[src/rtl/clock_phase_decoder.sv]
// Receive-side phase decoder for one divider channel: synchronizes P/Q/R, checks the
// legal phase sequence, tracks lock and regenerates phase/bit/syllable strobes.
module clock_phase_decoder #(
  parameter int BITS_PER_SYL = 14,
  parameter int LOCK_COUNT   = 4,
  parameter int SYNC_STAGES  = 2,
  parameter int TIMEOUT      = 64
) (
  input  logic       CLK,
  input  logic       RSTN,
  input  logic       PI,
  input  logic       QI,
  input  logic       RI,
  input  logic       ERR_CLR,
  output logic [1:0] PHASE,
  output logic       PHASE_STB,
  output logic [3:0] BIT_TIME,
  output logic       BIT_STB,
  output logic       SYL_STB,
  output logic       LOCKED,
  output logic       SEQ_ERR,
  output logic [7:0] ERR_CNT
);

  typedef enum logic [1:0] {
    ST_HUNT   = 2'd0,
    ST_VERIFY = 2'd1,
    ST_LOCKED = 2'd2
  } state_t;

  function automatic logic [1:0] decode(input logic p, input logic q);
    logic [1:0] ph;
    case ({p, q})
      2'b00:   ph = 2'd0;
      2'b10:   ph = 2'd1;
      2'b11:   ph = 2'd2;
      default: ph = 2'd3;
    endcase
    return ph;
  endfunction

  // Bit 2 = P, bit 1 = Q, bit 0 = R throughout.
  logic [2:0] raw_s;
  logic [2:0] sync_s;
  assign raw_s = {PI, QI, RI};

  genvar gi;
  generate
    for (gi = 0; gi < 3; gi++) begin : g_sync
      logic [SYNC_STAGES-1:0] chain_q;
      always_ff @(posedge CLK or negedge RSTN) begin
        if (!RSTN) begin
          chain_q <= '0;
        end else begin
          chain_q <= {chain_q[SYNC_STAGES-2:0], raw_s[gi]};
        end
      end
      assign sync_s[gi] = chain_q[SYNC_STAGES-1];
    end
  endgenerate

  state_t     state_q, state_d;
  logic [1:0] prime_cnt_q, prime_cnt_d;
  logic       primed_q, primed_d;
  logic       ref_valid_q, ref_valid_d;
  logic [2:0] ref_q, ref_d;
  logic [7:0] stall_cnt_q, stall_cnt_d;
  logic [3:0] step_cnt_q, step_cnt_d;
  logic [3:0] bit_time_q, bit_time_d;
  logic [1:0] phase_q, phase_d;
  logic       phase_stb_q, phase_stb_d;
  logic       bit_stb_q, bit_stb_d;
  logic       syl_stb_q, syl_stb_d;
  logic       seq_err_q, seq_err_d;
  logic [7:0] err_cnt_q, err_cnt_d;

  logic [1:0] cur_ph, ref_ph;
  logic       chg, legal, illegal, stall, wrap_step;

  assign cur_ph    = decode(sync_s[2], sync_s[1]);
  assign ref_ph    = decode(ref_q[2], ref_q[1]);
  assign chg       = ref_valid_q && (sync_s != ref_q);
  assign wrap_step = (ref_ph == 2'd3);
  // R must toggle exactly on the 3->0 step and stay put on every other step.
  assign legal     = chg && (cur_ph == ref_ph + 2'd1) && ((sync_s[0] != ref_q[0]) == wrap_step);
  assign illegal   = chg && !legal;
  assign stall     = ref_valid_q && !chg && (stall_cnt_q == 8'(TIMEOUT - 1));

  // Priming: wait for the synchronizer to fill, then take one sample as the reference.
  always_comb begin
    prime_cnt_d = prime_cnt_q;
    primed_d    = primed_q;
    ref_valid_d = ref_valid_q;
    ref_d       = ref_q;
    stall_cnt_d = stall_cnt_q;
    if (!primed_q) begin
      if (prime_cnt_q == 2'(SYNC_STAGES - 1)) begin
        primed_d = 1'b1;
      end else begin
        prime_cnt_d = prime_cnt_q + 2'd1;
      end
    end else if (!ref_valid_q) begin
      ref_valid_d = 1'b1;
      ref_d       = sync_s;
    end else if (chg) begin
      ref_d       = sync_s;
      stall_cnt_d = '0;
    end else if (stall_cnt_q != 8'(TIMEOUT)) begin
      stall_cnt_d = stall_cnt_q + 8'd1;
    end
  end

  always_comb begin
    state_d     = state_q;
    step_cnt_d  = step_cnt_q;
    bit_time_d  = bit_time_q;
    phase_d     = cur_ph;
    phase_stb_d = 1'b0;
    bit_stb_d   = 1'b0;
    syl_stb_d   = 1'b0;
    seq_err_d   = 1'b0;
    case (state_q)
      ST_HUNT: begin
        if (legal) begin
          step_cnt_d = 4'd1;
          if (LOCK_COUNT == 1) begin
            state_d    = ST_LOCKED;
            bit_time_d = '0;
          end else begin
            state_d = ST_VERIFY;
          end
        end
      end
      ST_VERIFY: begin
        if (illegal || stall) begin
          seq_err_d = 1'b1;
          state_d   = ST_HUNT;
        end else if (legal) begin
          step_cnt_d = step_cnt_q + 4'd1;
          if (step_cnt_q + 4'd1 == 4'(LOCK_COUNT)) begin
            state_d    = ST_LOCKED;
            bit_time_d = '0;
          end
        end
      end
      ST_LOCKED: begin
        if (illegal || stall) begin
          seq_err_d  = 1'b1;
          state_d    = ST_HUNT;
          bit_time_d = '0;
        end else if (legal) begin
          phase_stb_d = 1'b1;
          if (wrap_step) begin
            bit_stb_d = 1'b1;
            if (bit_time_q == 4'(BITS_PER_SYL - 1)) begin
              bit_time_d = '0;
              syl_stb_d  = 1'b1;
            end else begin
              bit_time_d = bit_time_q + 4'd1;
            end
          end
        end
      end
      default: state_d = ST_HUNT;
    endcase
  end

  // A clear coinciding with a new error leaves that error counted.
  always_comb begin
    err_cnt_d = err_cnt_q;
    if (ERR_CLR) begin
      err_cnt_d = {7'd0, seq_err_d};
    end else if (seq_err_d && (err_cnt_q != 8'hFF)) begin
      err_cnt_d = err_cnt_q + 8'd1;
    end
  end

  always_ff @(posedge CLK or negedge RSTN) begin
    if (!RSTN) begin
      state_q     <= ST_HUNT;
      prime_cnt_q <= '0;
      primed_q    <= 1'b0;
      ref_valid_q <= 1'b0;
      ref_q       <= '0;
      stall_cnt_q <= '0;
      step_cnt_q  <= '0;
      bit_time_q  <= '0;
      phase_q     <= '0;
      phase_stb_q <= 1'b0;
      bit_stb_q   <= 1'b0;
      syl_stb_q   <= 1'b0;
      seq_err_q   <= 1'b0;
      err_cnt_q   <= '0;
    end else begin
      state_q     <= state_d;
      prime_cnt_q <= prime_cnt_d;
      primed_q    <= primed_d;
      ref_valid_q <= ref_valid_d;
      ref_q       <= ref_d;
      stall_cnt_q <= stall_cnt_d;
      step_cnt_q  <= step_cnt_d;
      bit_time_q  <= bit_time_d;
      phase_q     <= phase_d;
      phase_stb_q <= phase_stb_d;
      bit_stb_q   <= bit_stb_d;
      syl_stb_q   <= syl_stb_d;
      seq_err_q   <= seq_err_d;
      err_cnt_q   <= err_cnt_d;
    end
  end

  assign PHASE     = phase_q;
  assign PHASE_STB = phase_stb_q;
  assign BIT_TIME  = bit_time_q;
  assign BIT_STB   = bit_stb_q;
  assign SYL_STB   = syl_stb_q;
  assign LOCKED    = (state_q == ST_LOCKED);
  assign SEQ_ERR   = seq_err_q;
  assign ERR_CNT   = err_cnt_q;

endmodule

[config.mk]
export PLATFORM = ihp-sg13g2
export DESIGN_NAME = clock_phase_decoder
export DESIGN_NICKNAME = d
export VERILOG_FILES = /design/src/rtl/clock_phase_decoder.sv
export SDC_FILE = /design/constraint.sdc
export NUM_CORES = 1
export LEC_CHECK = 0
export BUFFER_PORTS_ARGS = -buffer_cell sg13g2_buf_2
export CELL_PAD_IN_SITES_DETAIL_PLACEMENT = 0
export CELL_PAD_IN_SITES_GLOBAL_PLACEMENT = 2
export CORE_ASPECT_RATIO = 0.7
export CORE_MARGIN = 25
export CORE_UTILIZATION = 35
export DETAILED_ROUTE_END_ITERATION = 12
export GPL_ROUTABILITY_DRIVEN = 0
export PLACE_DENSITY_LB_ADDON = 0.3
export SLEW_MARGIN = 5
export SYNTH_ARGS = -nofsm -noshare
export SYNTH_HDL_FRONTEND = slang
export SYNTH_SLANG_ARGS = --single-unit
[constraint.sdc]
create_clock -name CLK -period 2 [get_ports CLK]
set_input_delay 0.1 -clock CLK [delete_from_list [all_inputs] [get_ports CLK]]
set_output_delay 0.1 -clock CLK [all_outputs]
set_load 0.01 [all_outputs]
=== After elaboration in Yosys (flattened, before gate mapping) ===
Cells that the tools add are included.

* Output and inout port bits: 19
* Logic and storage cells: 118
* Input bits: 6
* Bits in registers: 45

* Add/subtract/negate cells: 6
* Reductions and logical operators: 24
* Eq/ne operators: 27
* Bitwise gates (word level): 2
* Multiplexer cells: 42

{| class="wikitable"
|+ Operator list
! operator !! count
|-
| two-way mux 4 bit || 10
|-
| two-way mux 8 bit || 4
|-
| one-hot mux 2 bit (3 select lines) || 3
|-
| adder 8 x 1 -> 8 bit, second input constant || 2
|-
| two-way mux 1 bit || 16
|-
| one-hot mux 4 bit (2 select lines) || 2
|-
| == test 2 bit, second input constant || 6
|-
| two-way mux 2 bit || 5
|-
| adder 4 x 1 -> 4 bit, second input constant || 2
|-
| == test 8 x 6 -> 1 bit, second input constant || 1
|-
| inequality test 2 bit, second input constant || 4
|-
| inequality test 8 x 7 -> 1 bit, second input constant || 1
|-
| inequality test 8 bit, second input constant || 1
|-
| AND reduction 4 bit || 2
|-
| nonzero test 2 bit || 4
|-
| logical AND 1 bit || 7
|-
| logical NOT 2 bit || 3
|-
| two-way mux 3 bit || 2
|-
| inequality test 3 x 1 -> 1 bit, second input constant || 2
|-
| inequality test 3 bit, second input constant || 2
|-
| AND reduction 6 bit || 1
|-
| adder 2 x 1 -> 2 bit, second input constant || 2
|-
| == test 2 x 1 -> 1 bit, second input constant || 2
|-
| == test 4 x 3 -> 1 bit, second input constant || 1
|-
| 12 further kinds || 16
|}

=== Longest topological paths before layout ===
Gate-level depths: netlist of the first run.

* Depth after elaboration: 14
* Depth in mapped cells: 8
* Gate-level depth less buffers: 7

=== Worst setup path before layout of the first run ===
Ideal clock, no wire load.

* Path kind: register to register
* From: register stall_cnt_q[0]
* To: register err_cnt_q[6], in the netlist ERR_CNT[6]
* Stages on the path, launching flop included: 8
* Data required time: 1880 ps
* Setup time: 120 ps
* Clock period less this slack: 1392 ps
* Arrival time: 1272 ps
* Path buffers: 1
* Setup slack: 608 ps
* Path through: dfrbpq_1 and4_1 and3_1 buf_8 nand3_1 a221oi_1 and4_1 nor3_2

* Longest elaborated chain between the ends: 7

{| class="wikitable"
|+ RTL lines
! element !! RTL line !! text
|-
| start, declared || 67 || <nowiki>logic [7:0] stall_cnt_q, stall_cnt_d;</nowiki>
|-
| start signal, assigned || 200 || <nowiki>stall_cnt_q <= stall_cnt_d;</nowiki>
|-
| == test 8 x 6 -> 1 bit || 87 || <nowiki>assign stall = ref_valid_q && !chg && (stall_cnt_q == 8'(TIMEOUT - 1));</nowiki>
|-
| logical AND 1 bit || 87 ||
|-
| logical OR 1 bit || 135, 147 ||
|-
| two-way mux 1 bit || 135, 147 ||
|-
| two-way mux 1 bit || - ||
|-
| via seq_err_d || 74 || <nowiki>logic seq_err_q, seq_err_d;</nowiki>
|-
| logical AND 1 bit || 173 || <nowiki>end else if (seq_err_d && (err_cnt_q != 8'hFF)) begin</nowiki>
|-
| nonzero test 2 bit (no source line) || - ||
|-
| end signal, assigned || 208 || <nowiki>err_cnt_q <= err_cnt_d;</nowiki>
|-
| end, declared || 75 || <nowiki>logic [7:0] err_cnt_q, err_cnt_d;</nowiki>
|}

The timed path passes the listed nets, and every way through them passes these cells.
A chain may end at the register's enable or synchronous reset.

=== Final worst setup path of the first run ===
Same ends and word-level chain as after synthesis.

==> results of run 1 <==
-- cells by family (layout without fill, tap and decap cells) --
logic type	Yosys count	count (layout)	synth area share, %
buffers and inverters	18	62	3.13
XOR/XNOR	6	6	2.21
AO/OA/AOI/OAI	60	60	14.8
AND/OR/NAND/NOR	90	90	22.1
multiplexers	4	4	1.84
flip-flops	45	45	55.9
-- layout by cell type (no fill, tap or decap), types with 6 or more instances in the layout --
| cell type | synthesis | final |
|---|---|---|
| or3_1 | 7 | 7 |
| buf_1 | 4 | 10 |
| inv_1 | 13 | 16 |
| and2_1 | 8 | 8 |
| dfrbpq_1 | 45 | 45 |
| and4_1 | 6 | 6 |
| nand3_1 | 9 | 9 |
| o21ai_1 | 28 | 28 |
| a21oi_1 | 22 | 22 |
| nand2_1 | 15 | 15 |
| nor2_1 | 18 | 18 |
| buf_2 | 0 | 24 |
| buf_4 | 0 | 9 |
-- worst max path at each step --
stage | depth (start not counted) | end | start
after floorplan | 7 | ERR_CNT[6] | stall_cnt_q[0]
after global placement | 6 | ERR_CNT[6] | stall_cnt_q[0]
after detailed placement | 6 | ERR_CNT[6] | stall_cnt_q[0]
after CTS | 6 | ERR_CNT[6] | stall_cnt_q[0]
after global routing | 6 | ERR_CNT[6] | stall_cnt_q[0]
final | 6 | ERR_CNT[6] | stall_cnt_q[0]
-- final cells by class --
cell class                 instances  area [um^2]
sequential                        45         2200
inverter                          13         70.8
clock inverter                     3         16.3
timing repair buffer              37          339
multi-input combinational        160         1620
fill                             677         6600
clock buffer                       9          131
-- cell usage after synthesis (6+ instances only) --
cell / instances
or3_1: 7
dfrbpq_1: 45
nor2_1: 18
a21oi_1: 22
and2_1: 8
nand2_1: 15
o21ai_1: 28
inv_1: 13
and4_1: 6
nand3_1: 9
-- sequential cells by signal (all words and copies together) (netlist names) --
register and flops:
ERR_CNT 8, SEQ_ERR 1, state_q 2, g_sync.chain_q 6, BIT_STB 1, PHASE 2
ref_valid_q 1, stall_cnt_q 8, step_cnt_q 4, BIT_TIME 4, SYL_STB 1, PHASE_STB 1
primed_q 1, prime_cnt_q 2, ref_q 3
-- layer usage --
layer / wire length (um) / vias up / share of wire (%)
Metal2: 3430 / 782 / 48
Metal5: 0 / - / 0
Metal1: - / 921 / -
Metal4: 112 / 0 / 1.6
Metal3: 3530 / 21 / 50
-- per-stage QoR --
| stage | setup WS, ns | power, mW | hold slack (ns) | cells |
|---|---|---|---|---|
| after floorplan | 0.608 | 1.55 | 0.132 | 223 |
| after global placement | 0.447 | 1.65 | 0.184 | 252 |
| after detailed placement | 0.373 | 1.65 | 0.184 | 252 |
| after CTS | 0.365 | 2.03 | 0.0405 | 267 |
| after global routing | 0.215 | 2.10 | 0.0374 | 267 |
| final | 0.378 | 2.01 | 0.0525 | 267 |
-- critical path, cell delays in order (launching register included) --
cell and delay, ns:
dfrbpq_1 0.25, and4_1 0.22, and3_1 0.22, nand3_1 0.21
a221oi_1 0.34, and4_1 0.24, nor3_2 0.03
-- power by group --
part           internal [mW]  switching (mW)  total (mW)
registers               1.32          0.0648        1.38
clock network          0.170           0.200       0.370
logic                  0.108           0.146       0.254
total                   1.59           0.411        2.01
==> flow_metrics.tcl, run 1 <==
set metrics [dict create \
    outcome "finished clean" \
    worstSetupPathType "flop to flop" \
    finalSetupViolCount 0 \
    track_usage_pct 3.98 \
    drv_fanout 0 \
    critPathRequiredTime_ns 2.12 \
    clk_latency_ns 0.24 \
    p_leak_nw 431 \
    grt_pass1_vias 1814 \
    relSlewSlack_pct 88.0 \
    cp.arrival_ns 1.74 \
    overflow 0 \
    ys.flop_type "dfrbpq_1" \
    cts_setup_buffers 0 \
    setup_tns_ns 0 \
    hold_viol_final 0 \
    port-buffer-count 24 \
    vias_per_cell 6.46 \
    synth.area.top_cells "dfrbpq_1 (56%), o21ai_1 (6.4%), a21oi_1 (5.1%), nor2_1 (3.3%), nand2_1 (2.8%)" \
    post_dp_cell_area_um2 4180 \
    synth_warnings 1 \
    antenna_cells 0 \
    avgSynthCellArea_um2 17.7 \
    r2r-start "stall_cnt_q[0]" \
    power.density_nw_per_um2 458 \
    htree_levels 3 \
    clock.fmax_mhz 617 \
    endpoint_kind "flop" \
    r2r_slack_ns 0.38 \
    period_minus_slack_ns 1.62 \
    clock_path_buffers 2 \
    reg2reg_to "ERR_CNT[6]" \
    grt_use_metal3_pct 7.34 \
    dieArea_um2 24600 \
    clkTransAtPathRegs_ns 0.05 \
    initial_utilization_pct 35.9 \
    io_pins 25 \
    syn_to_final_growth_pct 11.0 \
    first_pass_iters 4 \
    ant_nets 0 \
    hpwl_um 5180 \
    root_buffer "buf_4" \
    final_core_util_pct 39.9 \
    hold_buffers 3 \
    maxSlewViolCount 0 \
    rows 23 \
    finalWirelength_um 7070 \
    grt_max_degree 9 \
    globalRoute.busiestLayer "Metal2" \
    ys_types 29 \
    grt_pass1_wl_um 11000 \
    cap_viol_max_count 0 \
    min_delay_path_depth 2 \
    crit_fanout 8 \
    layout-drive-gt1-share_pct 13.5 \
    cts_resized 0 \
    hold_end "ERR_CNT[2]" \
    ys_seq_elements 45 \
    min_path_type "input port to flop" \
    post-route-period-util_pct 81.1 \
    finish.instance_area_um2 4380 \
    seq_area_frac_synth_pct 55.9 \
    startpoint_type "flop" \
    grtUsagemetal2_pct 8.63 \
    drc 0 \
    finalNetCount 272 \
    peakVddDrop_mv 3.85 \
    cts_tree "built" \
    nWellTaps 0 \
    antenna_found_initial 0 \
    synth_top_area_share_pct 55.9 \
    drt_iter0_drc 132 \
    netlist_instances 223 \
    wl_per_cell_um 26.5 \
    yosys.area.top_type "dfrbpq_1" \
    gr-usage-metal4_pct 0.0543 \
    skew_ns 0.00646 \
    tightestPinTransition_ns 0.301 \
    fp.dieW_um 177 \
    core_region_area_um2 11000 \
    min_from "ERR_CLR" \
    clock_sinks 45 \
    rsz0062_at_grt "no" \
    die_h_um 139 \
    synth_nets 229 \
    reg2reg_depth 6 \
    num_vias 1724 \
    syn_area_um2 3940 \
    numCtsBuffers 9 \
]
Note: power is estimated with default switching activity, not from simulation.
==> run 2, diff against run 1 <==
Clock period 2 ns to 1.3 ns, I/O delays scaled along.
==> run 2 against run 1 <==
Compared with the run above:
- final cell count up 19%
- register-to-register slack got worse by 0.34 ns
- critical path depth increased by 1
- routed wire length is 2.7% higher
- maximum frequency up 28%
- sequential power increased by 52%
- cell area increased by 11%
- sequential cell count did not move
- first-iteration DRC count is 63% lower
- die area is the same
- largest cell class unchanged
==> flow_metrics.tcl, run 2 (synthesis results as in run 1) <==
set metrics [dict create \
    outcome "finished clean" \
    clock_path_buffers 2 \
    cp_top_family "compound AO/OA/AOI/OAI gates" \
    cp_common_cell "a221oi_1" \
    num_vias 1898 \
    die_h_um 139 \
    cap_viol_max_count 0 \
    overflow 0 \
    nWellTaps 0 \
    grt_pass1_vias 1991 \
    whs_ns 0.00118 \
    finalSetupViolCount 0 \
    grt_max_degree 9 \
    min_path_type "input port to flop" \
    clk_latency_ns 0.24 \
    io_pins 25 \
    grt_pass1_wl_um 11800 \
    cp-endpoint "ERR_CNT[6]" \
    layout-drive-gt1-share_pct 20.1 \
    fp.dieW_um 177 \
    drc 0 \
    final_core_util_pct 44.2 \
    port-buffer-count 24 \
    power.density_nw_per_um2 664 \
    wl_per_cell_um 22.8 \
    ant_nets 0 \
    drt_iter0_drc 49 \
    r2r_slack_ns 0.04 \
    drv_fanout 0 \
    startpoint "ref_q[1]" \
    rows 23 \
    period_minus_slack_ns 1.26 \
    reg2reg_to "ERR_CNT[6]" \
    root_buffer "buf_4" \
    syn_to_final_growth_pct 23.1 \
    dp.cells 289 \
    cp_cell_sequence "xor2_1 > a221oi_1 > o21ai_1 > a221oi_1 > buf_2 > and4_1 > nor3_2" \
    clkTransAtPathRegs_ns 0.05 \
    endpoint_kind "flop" \
    tightestPinTransition_ns 0.212 \
    htree_levels 3 \
    cp.arrival_ns 1.39 \
    slowest_delay_ns 0.22 \
    vias_per_cell 5.97 \
    numCtsBuffers 9 \
    hpwl_um 5570 \
    finalNetCount 319 \
    startpoint_type "flop" \
    maxSlewViolCount 0 \
    layout_commonest_cell "buf_1" \
    post-route-period-util_pct 97.3 \
    skew_ns 0.0115 \
    r2r-start "ref_q[1]" \
    instances_no_fill 318 \
    worstSetupPathType "flop to flop" \
    p_leak_nw 400 \
    critPathRequiredTime_ns 1.42 \
    hold_viol_final 0 \
    antenna_cells 0 \
    cp.depth 7 \
    min_from "ERR_CLR" \
    setup_tns_ns 0 \
    layout_common_cells "buf_1 (47), dfrbpq_1 (38), buf_2 (36)" \
    first_pass_iters 4 \
    finalWirelength_um 7260 \
    cts_tree "built" \
    relSlewSlack_pct 91.5 \
    core_region_area_um2 11000 \
    cp_slowest_cell "a221oi_1" \
    rsz0062_at_grt "yes" \
    dieArea_um2 24600 \
    track_usage_pct 4.17 \
    clock.fmax_mhz 791 \
    clock_sinks 45 \
    cp.buffers_inverters 1 \
    p_total_mw 3.23 \
    antenna_found_initial 0 \
    initial_utilization_pct 35.9 \
    peakVddDrop_mv 8.04 \
    crit_fanout 5 \
    reg2reg_depth 7 \
]
## run 2: cell count changes in the layout (fill, tap and decap cells not counted), moves of 2 or more
cell and delta:
dfrbpq_1 -7, nor4_1 -2, buf_1 +37, dfrbpq_2 +7, nor4_2 +2, buf_2 +12
a21oi_2 +3, a21oi_1 -3
## run 2: area by class of cell
cell class	count	area, um^2
Sequential cell	45	2220
Inverter	13	72.6
Timing Repair Buffer	84	728
Clock inverter	3	16.3
Clock buffer	13	160
Multi-Input combinational cell	160	1660
Fill cell	697	6120
## run 2: worst min path at each step
stage                            to  depth (start not counted)
2_1_floorplan  g_sync[0].chain_q[0]                          0
3_3_place_gp   g_sync[0].chain_q[0]                          1
3_5_place_dp   g_sync[0].chain_q[0]                          1
4_1_cts                  ERR_CNT[5]                          2
5_1_grt                  ERR_CNT[1]                          2
6_report                 ERR_CNT[2]                          2
## run 2: metal layers
metal	vias to the layer above	wire length, um	global-route usage, %
Metal1	1017	-	-
Metal2	869	3530	8.94
Metal3	12	3690	7.81
Metal4	0	46	0
Metal5	-	0	0
## run 2: stage by stage
step	cell area (um^2)	setup WS, ns
final	4860	0.0351
after global routing	4860	-0.0779
after CTS	4740	0.00737
after detailed placement	4490	0.00722
after global placement	4490	0.0368
after floorplan	3950	-0.0227
## run 2: timing repair
action	CTS	global route
pin swaps	3	16
hold buffers	3	1
setup buffers	2	7
setup endpoints to repair	6	20
resized for setup	3	12
hold endpoints to repair	3	3
## run 2: power breakdown
group,internal (mW),total [mW],switching [mW]
Sequential,2.03,2.10,0.0757
Combinational,0.237,0.503,0.266
Clock,0.296,0.620,0.324
